$ cat config.mk
export PLATFORM = ihp-sg13g2
export DESIGN_NAME = mem_loader_flat
export DESIGN_NICKNAME = d
export VERILOG_FILES = /design/src/rtl/mem_loader_pkg.sv /design/src/rtl/mem_loader_if.sv /design/src/rtl/loader_cksum.sv /design/src/rtl/mem_loader.sv /design/src/flat_wrapper.sv
export SDC_FILE = /design/constraint.sdc
export NUM_CORES = 1
export LEC_CHECK = 0
export BUFFER_PORTS_ARGS = -buffer_cell sg13g2_buf_2
export CORE_MARGIN = 35
export CORE_UTILIZATION = 35
export DETAILED_ROUTE_END_ITERATION = 8
export PLACE_DENSITY_LB_ADDON = 0.12
export SLEW_MARGIN = 15
export SYNTH_ARGS = -nofsm -noshare
export SYNTH_HDL_FRONTEND = slang
export SYNTH_SLANG_ARGS = --single-unit
$ cat constraint.sdc
create_clock -name clock -period 1.6 [get_ports clock]
set_clock_uncertainty 0.05 [all_clocks]
set_input_delay 0.24 -clock clock [delete_from_list [all_inputs] [get_ports clock]]
set_output_delay 0.24 -clock clock [all_outputs]
set_load 0.02 [all_outputs]
$ cat src/rtl/mem_loader_pkg.sv
// Shared constants, state encoding and checksum helper for the program loader,
// reused by the CPU side and the testbench.
package mem_loader_pkg;

  localparam int MEM_DEPTH = 32;
  localparam int ADDR_W    = 5;
  localparam int DATA_W    = 8;
  // Counter/pointer is one bit wider than the address so it can hold N == MEM_DEPTH.
  localparam int CNT_W     = ADDR_W + 1;

  localparam logic [DATA_W-1:0] DEPTH_DATA = DATA_W'(MEM_DEPTH);
  localparam logic [CNT_W-1:0]  DEPTH_CNT  = CNT_W'(MEM_DEPTH);
  localparam logic [CNT_W-1:0]  LAST_PTR   = CNT_W'(MEM_DEPTH - 1);

  typedef enum logic [2:0] {
    ST_IDLE = 3'd0,
    ST_LEN  = 3'd1,
    ST_DATA = 3'd2,
    ST_CHK  = 3'd3,
    ST_FILL = 3'd4,
    ST_RUN  = 3'd5,
    ST_ERR  = 3'd6
  } state_e;

  // 8-bit wrapping add used by the checksum accumulator.
  function automatic logic [DATA_W-1:0] add8(input logic [DATA_W-1:0] a,
                                             input logic [DATA_W-1:0] b);
    return a + b;
  endfunction

endpackage

$ cat src/rtl/mem_loader_if.sv
// Byte-stream, memory-write and CPU-control signals of the program loader.
interface mem_loader_if;
  import mem_loader_pkg::*;

  logic              start;
  logic              in_valid;
  logic [DATA_W-1:0] in_data;
  logic              in_ready;
  logic              mem_we;
  logic [ADDR_W-1:0] mem_addr;
  logic [DATA_W-1:0] mem_wdata;
  logic              cpu_run;
  logic              cpu_halted;
  logic              err;

  // Loader side.
  modport master (
    input  start, in_valid, in_data, cpu_halted,
    output in_ready, mem_we, mem_addr, mem_wdata, cpu_run, err
  );

  // Stream source / CPU side.
  modport slave (
    output start, in_valid, in_data, cpu_halted,
    input  in_ready, mem_we, mem_addr, mem_wdata, cpu_run, err
  );

endinterface

$ cat src/rtl/loader_cksum.sv
// 8-bit wrapping checksum accumulator with clear, add and a zero check of
// (acc + din) used to validate the trailing checksum byte.
module loader_cksum
  import mem_loader_pkg::*;
(
  input  logic              clock,
  input  logic              reset_n,
  input  logic              clr,
  input  logic              add,
  input  logic [DATA_W-1:0] din,
  output logic              sum_zero
);

  logic [DATA_W-1:0] acc_q;
  logic [DATA_W-1:0] acc_d;

  // Next accumulator value: clear wins over add.
  always_comb begin
    acc_d = acc_q;
    if (clr) begin
      acc_d = {DATA_W{1'b0}};
    end else if (add) begin
      acc_d = add8(acc_q, din);
    end else begin
      acc_d = acc_q;
    end
  end

  // Accumulator register.
  always_ff @(posedge clock or negedge reset_n) begin
    if (!reset_n) begin
      acc_q <= {DATA_W{1'b0}};
    end else begin
      acc_q <= acc_d;
    end
  end

  assign sum_zero = (add8(acc_q, din) == {DATA_W{1'b0}});

endmodule

$ cat src/rtl/mem_loader.sv
// Program loader: receives length/program/checksum byte stream, writes the
// CPU program memory, zero-fills the remainder and then releases the CPU.
module mem_loader (
  input logic          clock,
  input logic          reset_n,
  mem_loader_if.master bus
);
  import mem_loader_pkg::*;

  state_e            state_q, state_d;
  logic [CNT_W-1:0]  len_q, len_d;
  logic [CNT_W-1:0]  ptr_q, ptr_d;
  logic              in_ready_q, in_ready_d;
  logic              mem_we_q, mem_we_d;
  logic [ADDR_W-1:0] mem_addr_q, mem_addr_d;
  logic [DATA_W-1:0] mem_wdata_q, mem_wdata_d;
  logic              cpu_run_q, cpu_run_d;
  logic              err_q, err_d;
  logic              acc_clr, acc_add, sum_zero;
  logic              xfer;

  assign xfer = bus.in_valid && in_ready_q;

  loader_cksum u_cksum (
    .clock    (clock),
    .reset_n  (reset_n),
    .clr      (acc_clr),
    .add      (acc_add),
    .din      (bus.in_data),
    .sum_zero (sum_zero)
  );

  // Next-state, pointer and write-port computation; outputs derive from next state.
  always_comb begin
    state_d     = state_q;
    len_d       = len_q;
    ptr_d       = ptr_q;
    mem_we_d    = 1'b0;
    mem_addr_d  = mem_addr_q;
    mem_wdata_d = mem_wdata_q;
    acc_clr     = 1'b0;
    acc_add     = 1'b0;
    case (state_q)
      ST_IDLE, ST_ERR: begin
        if (bus.start) begin
          state_d = ST_LEN;
          len_d   = {CNT_W{1'b0}};
          ptr_d   = {CNT_W{1'b0}};
          acc_clr = 1'b1;
        end else begin
          state_d = state_q;
        end
      end
      ST_LEN: begin
        if (xfer) begin
          if ((bus.in_data == {DATA_W{1'b0}}) || (bus.in_data > DEPTH_DATA)) begin
            state_d = ST_ERR;
          end else begin
            len_d   = bus.in_data[CNT_W-1:0];
            acc_add = 1'b1;
            state_d = ST_DATA;
          end
        end else begin
          state_d = ST_LEN;
        end
      end
      ST_DATA: begin
        if (xfer) begin
          mem_we_d    = 1'b1;
          mem_addr_d  = ptr_q[ADDR_W-1:0];
          mem_wdata_d = bus.in_data;
          acc_add     = 1'b1;
          ptr_d       = ptr_q + {{(CNT_W-1){1'b0}}, 1'b1};
          if (ptr_d == len_q) begin
            state_d = ST_CHK;
          end else begin
            state_d = ST_DATA;
          end
        end else begin
          state_d = ST_DATA;
        end
      end
      ST_CHK: begin
        if (xfer) begin
          if (!sum_zero) begin
            state_d = ST_ERR;
          end else if (len_q < DEPTH_CNT) begin
            state_d = ST_FILL;
          end else begin
            state_d = ST_RUN;
          end
        end else begin
          state_d = ST_CHK;
        end
      end
      ST_FILL: begin
        mem_we_d    = 1'b1;
        mem_addr_d  = ptr_q[ADDR_W-1:0];
        mem_wdata_d = {DATA_W{1'b0}};
        // Stop at the last address so the pointer never wraps.
        if (ptr_q == LAST_PTR) begin
          state_d = ST_RUN;
        end else begin
          ptr_d   = ptr_q + {{(CNT_W-1){1'b0}}, 1'b1};
          state_d = ST_FILL;
        end
      end
      ST_RUN: begin
        if (bus.cpu_halted) begin
          state_d = ST_IDLE;
        end else begin
          state_d = ST_RUN;
        end
      end
      default: begin
        state_d = ST_IDLE;
      end
    endcase
    in_ready_d = (state_d == ST_LEN) || (state_d == ST_DATA) || (state_d == ST_CHK);
    cpu_run_d  = (state_d == ST_RUN);
    err_d      = (state_d == ST_ERR);
  end

  // FSM state and registered outputs.
  always_ff @(posedge clock or negedge reset_n) begin
    if (!reset_n) begin
      state_q     <= ST_IDLE;
      len_q       <= {CNT_W{1'b0}};
      ptr_q       <= {CNT_W{1'b0}};
      in_ready_q  <= 1'b0;
      mem_we_q    <= 1'b0;
      mem_addr_q  <= {ADDR_W{1'b0}};
      mem_wdata_q <= {DATA_W{1'b0}};
      cpu_run_q   <= 1'b0;
      err_q       <= 1'b0;
    end else begin
      state_q     <= state_d;
      len_q       <= len_d;
      ptr_q       <= ptr_d;
      in_ready_q  <= in_ready_d;
      mem_we_q    <= mem_we_d;
      mem_addr_q  <= mem_addr_d;
      mem_wdata_q <= mem_wdata_d;
      cpu_run_q   <= cpu_run_d;
      err_q       <= err_d;
    end
  end

  assign bus.in_ready  = in_ready_q;
  assign bus.mem_we    = mem_we_q;
  assign bus.mem_addr  = mem_addr_q;
  assign bus.mem_wdata = mem_wdata_q;
  assign bus.cpu_run   = cpu_run_q;
  assign bus.err       = err_q;

endmodule

$ cat src/flat_wrapper.sv
// flat-port wrapper written by rule: the top's interface ports become plain ports
module mem_loader_flat import mem_loader_pkg::*;
  (clock, reset_n, bus_start, bus_in_valid, bus_in_data, bus_cpu_halted, bus_in_ready, bus_mem_we, bus_mem_addr, bus_mem_wdata, bus_cpu_run, bus_err);
  mem_loader_if bus_i ();
  input logic clock;
  input logic reset_n;
  input wire logic [$bits(bus_i.start)-1:0] bus_start;
  input wire logic [$bits(bus_i.in_valid)-1:0] bus_in_valid;
  input wire logic [$bits(bus_i.in_data)-1:0] bus_in_data;
  input wire logic [$bits(bus_i.cpu_halted)-1:0] bus_cpu_halted;
  output wire logic [$bits(bus_i.in_ready)-1:0] bus_in_ready;
  output wire logic [$bits(bus_i.mem_we)-1:0] bus_mem_we;
  output wire logic [$bits(bus_i.mem_addr)-1:0] bus_mem_addr;
  output wire logic [$bits(bus_i.mem_wdata)-1:0] bus_mem_wdata;
  output wire logic [$bits(bus_i.cpu_run)-1:0] bus_cpu_run;
  output wire logic [$bits(bus_i.err)-1:0] bus_err;
  assign bus_i.start = bus_start;
  assign bus_i.in_valid = bus_in_valid;
  assign bus_i.in_data = bus_in_data;
  assign bus_i.cpu_halted = bus_cpu_halted;
  assign bus_in_ready = bus_i.in_ready;
  assign bus_mem_we = bus_i.mem_we;
  assign bus_mem_addr = bus_i.mem_addr;
  assign bus_mem_wdata = bus_i.mem_wdata;
  assign bus_cpu_run = bus_i.cpu_run;
  assign bus_err = bus_i.err;
  mem_loader u_core (.clock(clock), .reset_n(reset_n), .bus(bus_i));
endmodule
==> metrics.cfg, run 1 <==
[synthesis]
synth_most_common_cell=dfrbpq_1
synth_area_leaders=dfrbpq_1 43%, o21ai_1 7.2%, mux2_1 4.0%
ys.flop_type=dfrbpq_1
syn-mean-instance-area_um2=15.3
syn_nets=310
synthCells=297
seq_area_frac_synth_pct=43.0
synth.top_cells.by_count=40 x dfrbpq_1, 36 x o21ai_1, 25 x nand2_1, 23 x inv_1, 22 x nor2_1
syn_area_um2=4560
synth.top_cell.area_share_pct=43.0
yosys_warnings=1
synth_area_leader_cell=dfrbpq_1
yosys.cell_types.count=32
ys_ff_latch=40

[sta]
slew_viol_final=0
setup_slack_ns=0.000136
fin_crit_ns=1.60
drv_fanout=0
hold_viol=0
fmax_mhz=625
rsz0062_at_grt=yes
fin_crit_sh_pct=100
maxSlewHeadroom_pct=90.7
setup-violations-final=0
max_slew.worst_pin.slew_ns=0.233

[critical_path]
slowest_stage=dfrbpq_1
worst_setup_path_end_kind=flip-flop
reg2regPathDepth=10
path_max_fanout=7
cp.required_ns=1.66
r2r-start=u_core.u_cksum.acc_q[2]$_DFFE_PN0P_
reg2reg_setup_slack_ns=0.0001
timing.critical_path.cells=buf_2 -> or3_1 -> nand3_1 -> a221oi_1 -> nor4_2 -> a221oi_1 -> o21ai_1 -> buf_2 -> o21ai_1 -> and2_1
arrival_ns=1.66
r2r-end=u_core.bus.cpu_run$_DFF_PN0_
critPathLaunchType=flip-flop
crit_type=flip-flop to flip-flop
max_stage_delay_ns=0.23

[floorplan]
design.core.area_um2=12500
nWellTaps=0
io_pins=30
die-area_um2=33900
die_y_um=184
die_w_um=184
initial_core_util_pct=36.5
core.rowCount=29

[cts]
cts.sinks=40
cts_inserted_buffers=9
clock-root-buffer=buf_4
cts_hold_buf=0
insertion_delay_ns=0.23
cts.clk_slew.worst_paths_ns=0.04
clockBufferDepth=2
cts_max_level=3
tritoncts=built

[pwr]
power_frac_comb_pct=39.3
p_int_mw=2.73
p_leak_nw=473
p_sw_share_pct=31.6
powerDensity_nw_per_um2=762
ir_drop_v=0.00618
clockPowerShare_pct=10.7
power_switching_mw=1.26
p_total_mw=3.99
power_frac_seq_pct=49.9

[final_layout]
drive_above_1_share_pct=16.2
nets=392
diodes=0
synthToLayoutAreaGrowth_pct=14.9
final_area_um2=5230

[detailed_routing]
wl_um=9280
drt_iter0_markers=93
wirelength_metal2_um=5030
wl_per_cell_um=24.6
wl_metal3_um=4150
dr.pass1.iters=4
ant_nets=0
viasPerCell=6.04
metal4_length_um=98
num_vias=2277
drc_errors=0

[run_status]
status=completed

[place]
gp_congestion=0.476
placed_area_um2=5030
io_buffers=29
hpwl_um=7550
pre_cts_slack_ns=-0.0937

[grt]
grt_pass1_vias=2376
grt_max_degree=9
grt_usage_pct=3.80
grt_antenna_before_repair=0
grt_pass1_wl_um=15000
grt_overflow=0

[hold_path]
min-delay-start=bus_in_data[7]
hold_path_end=u_core.bus.mem_wdata[7]$_DFFE_PN0P_
min_path_type=primary input to flip-flop
holdPathStages=3

[flow_run]
drv_cap=0

## per-stage QoR
step	utilization, %	instances	hold slack [ns]	setup TNS [ns]
finish	42.0	377	0.208	0
CTS	41.7	374	0.194	0
detailed placement	40.4	361	0.226	-0.314
global route	42.0	377	0.201	-0.541
floorplan	-	297	0.233	0
global placement	40.4	361	0.228	-0.113
## area by class of cell
class | instances | area [µm²]
Sequential cell | 40 | 1970
Timing Repair Buffer | 84 | 702
Multi-Input combinational cell | 221 | 2310
Clock buffer | 9 | 131
Inverter | 23 | 127
Fill cell | 796 | 7240
## worst max-delay path by stage
stage	from	endpoint
after CTS	u_core.u_cksum.acc_q[2]$_DFFE_PN0P_	u_core.bus.err$_DFF_PN0_
after global routing	u_core.u_cksum.acc_q[1]$_DFFE_PN0P_	u_core.bus.err$_DFF_PN0_
final	u_core.u_cksum.acc_q[2]$_DFFE_PN0P_	u_core.bus.cpu_run$_DFF_PN0_
after global placement	bus_in_data[0]	u_core.bus.err$_DFF_PN0_
after detailed placement	bus_in_data[0]	u_core.bus.err$_DFF_PN0_
after floorplan	bus_in_data[4]	u_core.u_cksum.acc_q[6]$_DFFE_PN0P_
## layout by cell type (no fill, tap or decap), drive strengths merged
cell type  Yosys  routed
buf           13      93
dfrbpq        40      40
o21ai         36      36
nand2         25      25
inv           23      23
nor2          23      23
a21oi         15      15
and2          14      14
a21o          12      12
xnor2         12      12
mux2          10      10
a22oi         10      10
nand2b         9       9
nor2b          9       9
nand3          8       8
a221oi         7       7
nor3           5       5
xor2           5       5
or2            4       4
nor4           4       4
nand4          3       3
nand3b         3       3
and3           2       2
or3            2       2
or4            2       2
and4           1       1
## what timing repair did
action                                 4_1_cts  5_1_grt
endpoints found under the hold margin        0        0
resized for setup                            1        6
setup buffers                                4        4
pin swaps                                    6        6
setup endpoints to repair                    2       13
## critical path: cells and delay by family, from the launching register on
kind | cells | cell delay (ns)
AND/OR/NAND/NOR | 4 | 0.42
flip-flops | 1 | 0.23
buffers and inverters | 2 | 0.24
AO/OA/AOI/OAI | 4 | 0.54
## kinds of logic after synthesis
group,Yosys count,synth area share [%]
simple gates,114,22.8
compound gates,80,18.4
flops,40,43.0
buf+inv,36,6.41
xor+xnor,17,5.42
mux,10,3.98
## flip-flops by register name, summed over array words and instances, names as in the netlist
name                  cells
u_core.bus.mem_we         1
u_core.bus.err            1
u_core.u_cksum.acc_q      8
u_core.bus.mem_wdata      8
u_core.ptr_q              6
u_core.bus.in_ready       1
u_core.state_q            3
u_core.bus.mem_addr       5
u_core.bus.cpu_run        1
u_core.len_q              6
## power by group through the flow
| stage | Sequential [mW] | Clock, mW | Combinational (mW) |
|---|---|---|---|
| after floorplan | 2.07 | 0 | 0.947 |
| after global placement | 2.00 | 0 | 1.55 |
| after detailed placement | 2.00 | 0 | 1.55 |
| after CTS | 1.99 | 0.439 | 1.56 |
| after global routing | 2.02 | 0.472 | 1.75 |
| final | 1.99 | 0.429 | 1.57 |
## per-layer routing
metal / global-route usage (%) / up-vias / share of wire (%)
Metal5: 0 / - / 0
Metal4: 0 / 0 / 1.1
Metal3: 6.26 / 31 / 45
Metal2: 9.24 / 1027 / 54
Metal1: - / 1219 / -
(Power assumes the default switching activity.)
==> inputs of run 2 (changes only) <==
CORE_ASPECT_RATIO = 0.75   (was default)
==> run 2 against run 1 <==
Power grew 0.11%. Register-to-register slack barely moved. Hold slack lost 0.026 ns. Global-route usage shrank 0.066 points. Maximum frequency increased by 0.78%. First-iteration DRC count grew 7.5%. Cell area rose by 0.35%. Critical path type unchanged.
==> metrics.cfg, run 2 (synthesis results as in run 1) <==
[run_status]
status=completed

[grt]
grt_pass1_wl_um=14800
grt_usage_pct=3.73
grt_max_degree=9
grt_overflow=0
grt_antenna_before_repair=0
grt_pass1_vias=2404

[sta]
fin_crit_ns=1.59
max_slew.worst_pin.slew_ns=0.234
rsz0062_at_grt=yes
setup-violations-final=0
hold_viol=0
fmax_mhz=630
maxSlewHeadroom_pct=90.6
drv_fanout=0
slew_viol_final=0
fin_crit_sh_pct=99.2

[floorplan]
initial_core_util_pct=36.7
core.rowCount=25
design.core.area_um2=12400
nWellTaps=0
die_w_um=202
io_pins=30
die_y_um=169
die-area_um2=34100

[cts]
cts.clk_slew.worst_paths_ns=0.05
clock-root-buffer=buf_4
clockBufferDepth=2
cts.sinks=40
insertion_delay_ns=0.23
cts_inserted_buffers=9
tritoncts=built
cts_max_level=3

[pwr]
p_int_mw=2.73
power_frac_seq_pct=49.9
power_switching_mw=1.26
powerDensity_nw_per_um2=761
clockPowerShare_pct=10.8
ir_drop_v=0.00486
p_leak_nw=466
power_frac_comb_pct=39.3
p_sw_share_pct=31.6
p_total_mw=3.99

[detailed_routing]
num_vias=2247
drc_errors=0
viasPerCell=5.94
drt_iter0_markers=100
ant_nets=0
dr.pass1.iters=4
wl_per_cell_um=24.4
wl_um=9220

[critical_path]
path_max_fanout=5
arrival_ns=1.63
worst_setup_path_end_kind=flip-flop
crit_type=flip-flop to flip-flop
critPathLaunchType=flip-flop
cp.required_ns=1.64

[final_layout]
final_area_um2=5250
diodes=0
final_cell_mix=47 x buf_1, 36 x o21ai_1, 36 x dfrbpq_1
nFillCells=804
synthToLayoutAreaGrowth_pct=15.3
postLayoutCoreUtil_pct=42.2
nets=393
layout_commonest_cell=buf_1
drive_above_1_share_pct=15.9
fin_cells=378

[place]
gp_congestion=0.493
placed_area_um2=5090
hpwl_um=7480
dpl.cell_count=367
io_buffers=29

[hold_path]
min_path_type=primary input to flip-flop

[flow_run]
drv_cap=0

## run 2: changes by cell type in the layout (fill, tap and decap cells not counted)
| cell | previous run | this run |
|---|---|---|
| buf_1 | 44 | 47 |
| dfrbpq_2 | 3 | 4 |
| buf_4 | 10 | 12 |
| inv_2 | 1 | 0 |
| inv_1 | 22 | 23 |
| nor2_2 | 1 | 2 |
| dfrbpq_1 | 37 | 36 |
| buf_2 | 38 | 34 |
| nor2_1 | 22 | 21 |
## run 2: stage by stage
step	worst slack [ns]	hold WS (ns)	setup TNS, ns
2_1_floorplan	0.0884	0.233	0
3_3_place_gp	-0.0967	0.226	-0.641
3_5_place_dp	-0.0952	0.228	-0.505
4_1_cts	0.0134	0.172	0
5_1_grt	-0.0840	0.168	-0.247
6_report	0.0126	0.182	0
## run 2: worst max-delay path, stage by stage, from the launching register on
cell and delay, ns:
dfrbpq_2 0.21, a21o_1 0.12, a21oi_1 0.11, xnor2_1 0.13, or4_1 0.18, a221oi_1 0.17, o21ai_1 0.12, a221oi_1 0.23
a22oi_1 0.11
## run 2: final timing paths
kind                                                     startpoint                                   to  slack, ns  cells after the start
worst max-delay path            u_core.u_cksum.acc_q[1]$_DFFE_PN0P_        u_core.bus.in_ready$_DFF_PN0_       0.01                      8
worst min-delay path                                 bus_in_data[5]  u_core.bus.mem_wdata[5]$_DFFE_PN0P_       0.18                      3
worst max register to register  u_core.u_cksum.acc_q[1]$_DFFE_PN0P_        u_core.bus.in_ready$_DFF_PN0_       0.01                      8
worst min register to register   u_core.bus.mem_addr[4]$_DFFE_PN0P_   u_core.bus.mem_addr[4]$_DFFE_PN0P_       0.24                      2
max in group asynchronous                                   reset_n  u_core.u_cksum.acc_q[0]$_DFFE_PN0P_       0.95                      3
min in group asynchronous                                   reset_n          u_core.state_q[1]$_DFF_PN0_       0.20                      1
## run 2: area by class of cell
cell class              instances  area (µm²)  share of cell area (%)
clock buffers                   9         131                    2.49
inverters                      23         125                    2.38
repair buffers                 85         717                    13.6
flip-flops and latches         40        1970                    37.5
multi-input cells             221        2310                    44.0
## run 2: power by group through the flow
stage | combinational [mW] | sequential (mW) | clock [mW]
after floorplan | 0.947 | 2.07 | 0
after global placement | 1.57 | 2.00 | 0
after detailed placement | 1.57 | 2.00 | 0
after CTS | 1.58 | 1.99 | 0.448
after global routing | 1.75 | 2.02 | 0.487
final | 1.57 | 1.99 | 0.431
## run 2: metal layers
layer	vias to the layer above	track usage, %	wire length [µm]
Metal5	-	0	0
Metal4	0	0	14
Metal3	6	7.27	4980
Metal2	1015	7.67	4220
Metal1	1226	-	-
## run 2: what timing repair did
| item | 4_1_cts | 5_1_grt |
|---|---|---|
| setup endpoints to repair | 2 | 11 |
| resized for setup | 3 | 5 |
| hold buffers | 0 | 0 |
| cloned | 0 | 0 |
| setup buffers | 2 | 1 |
| pin swaps | 8 | 5 |
==> inputs of run 3 (changes only) <==
RECOVER_POWER = 25   (was default)
==> run 3 against run 2 <==
Routed wire length is essentially flat. Cell count stayed put. Sequential cell count unchanged. Non-clock buffer count unchanged. Hold slack unchanged. Setup slack worse by 0.00054 ns. Power is essentially flat. Sequential power about the same. Utilization down 0.073 points. Largest power group unchanged. Highest routed layer unchanged.
==> metrics.cfg, run 3 (synthesis results as in run 1) <==
[critical_path]
cp.required_ns=1.64
crit_type=flip-flop to flip-flop
critPathLaunchType=flip-flop
arrival_ns=1.63
path_max_fanout=5
worst_setup_path_end_kind=flip-flop

[detailed_routing]
wl_metal3_um=4980
dr.pass1.iters=4
metal4_length_um=14
drt_iter0_markers=100
wl_um=9220
num_vias=2247
ant_nets=0
drc_errors=0
wirelength_metal2_um=4220
wl_per_cell_um=24.4
viasPerCell=5.94

[cts]
cts_inserted_buffers=9
cts.clk_slew.worst_paths_ns=0.05
clockBufferDepth=2
cts_max_level=3
tritoncts=built
insertion_delay_ns=0.23
clock-root-buffer=buf_4
cts_hold_buf=0
cts.sinks=40

[final_layout]
nets=393
final_area_um2=5240
nFillCells=805
final_cell_mix=49 x buf_1, 36 x o21ai_1, 36 x dfrbpq_1
synthToLayoutAreaGrowth_pct=15.1
drive_above_1_share_pct=15.3
diodes=0
layout_commonest_cell=buf_1

[run_status]
status=completed

[floorplan]
io_pins=30
initial_core_util_pct=36.7
nWellTaps=0
die_y_um=169
die-area_um2=34100
design.core.area_um2=12400
die_w_um=202
core.rowCount=25

[grt]
grt_pass1_wl_um=14800
grt_usage_pct=3.73
grt_pass1_vias=2404
grt_max_degree=9
grt_antenna_before_repair=0
grt_overflow=0

[sta]
rsz0062_at_grt=yes
slew_viol_final=0
fin_crit_sh_pct=99.2
max_slew.worst_pin.slew_ns=0.235
setup-violations-final=0
fin_crit_ns=1.59
maxSlewHeadroom_pct=90.6
hold_viol=0
fmax_mhz=630
drv_fanout=0

[pwr]
ir_drop_v=0.00555
powerDensity_nw_per_um2=762
p_total_mw=3.99
p_leak_nw=466

[place]
hpwl_um=7480
placed_area_um2=5090
io_buffers=29
gp_congestion=0.493

[hold_path]
min_path_type=primary input to flip-flop

[flow_run]
drv_cap=0

[run 3: changes by cell type in the layout (fill, tap and decap cells not counted)]
cell,change
buf_1,+2
buf_4,-1
buf_2,-1
[run 3: worst paths after layout]
check	startpoint	to	cells after the start	slack, ns
min	bus_in_data[5]	u_core.bus.mem_wdata[5]$_DFFE_PN0P_	3	0.18
min reg2reg	u_core.bus.mem_addr[4]$_DFFE_PN0P_	u_core.bus.mem_addr[4]$_DFFE_PN0P_	2	0.24
min in group asynchronous	reset_n	u_core.state_q[1]$_DFF_PN0_	1	0.28
max	u_core.u_cksum.acc_q[1]$_DFFE_PN0P_	u_core.bus.in_ready$_DFF_PN0_	8	0.01
max reg2reg	u_core.u_cksum.acc_q[1]$_DFFE_PN0P_	u_core.bus.in_ready$_DFF_PN0_	8	0.01
max in group asynchronous	reset_n	u_core.u_cksum.acc_q[0]$_DFFE_PN0P_	3	0.76
[run 3: timing repair]
action / in CTS / in global routing
pin swaps: 8 / 5
setup buffers: 2 / 1
gates resized for setup: 3 / 5
setup endpoints to repair: 2 / 11
[run 3: final cells by class]
class	count	area (µm²)	share of cell area [%]
multi-input cells	221	2310	44.1
flip-flops and latches	40	1970	37.5
repair buffers	85	708	13.5
clock buffers	9	131	2.49
inverters	23	125	2.39
[run 3: critical path: stages (launching register included)]
cell,delay [ns]
dfrbpq_2,0.21
a21o_1,0.12
a21oi_1,0.11
xnor2_1,0.13
or4_1,0.18
a221oi_1,0.17
o21ai_1,0.12
a221oi_1,0.23
a22oi_1,0.11
[run 3: per-layer routing]
layer | GRT usage, % | part of all wire [%]
Metal5 | 0 | 0
Metal4 | 0 | 0.15
Metal3 | 7.27 | 54
Metal2 | 7.67 | 46
[run 3: where the power goes]
group          total [mW]  switching, mW  internal (mW)
registers            1.99          0.159           1.84
logic                1.57          0.879          0.688
clock network       0.431          0.225          0.206
total                3.99           1.26           2.73
[run 3: stage by stage]
step	worst slack (ns)	hold slack [ns]	util [%]	std cells	setup TNS, ns
floorplan	0.0884	0.233	-	297	0
global placement	-0.0967	0.226	40.9	367	-0.641
detailed placement	-0.0952	0.228	40.9	367	-0.505
CTS	0.0134	0.172	42.1	378	0
global route	-0.0840	0.168	42.2	378	-0.247
finish	0.0120	0.182	42.2	378	0
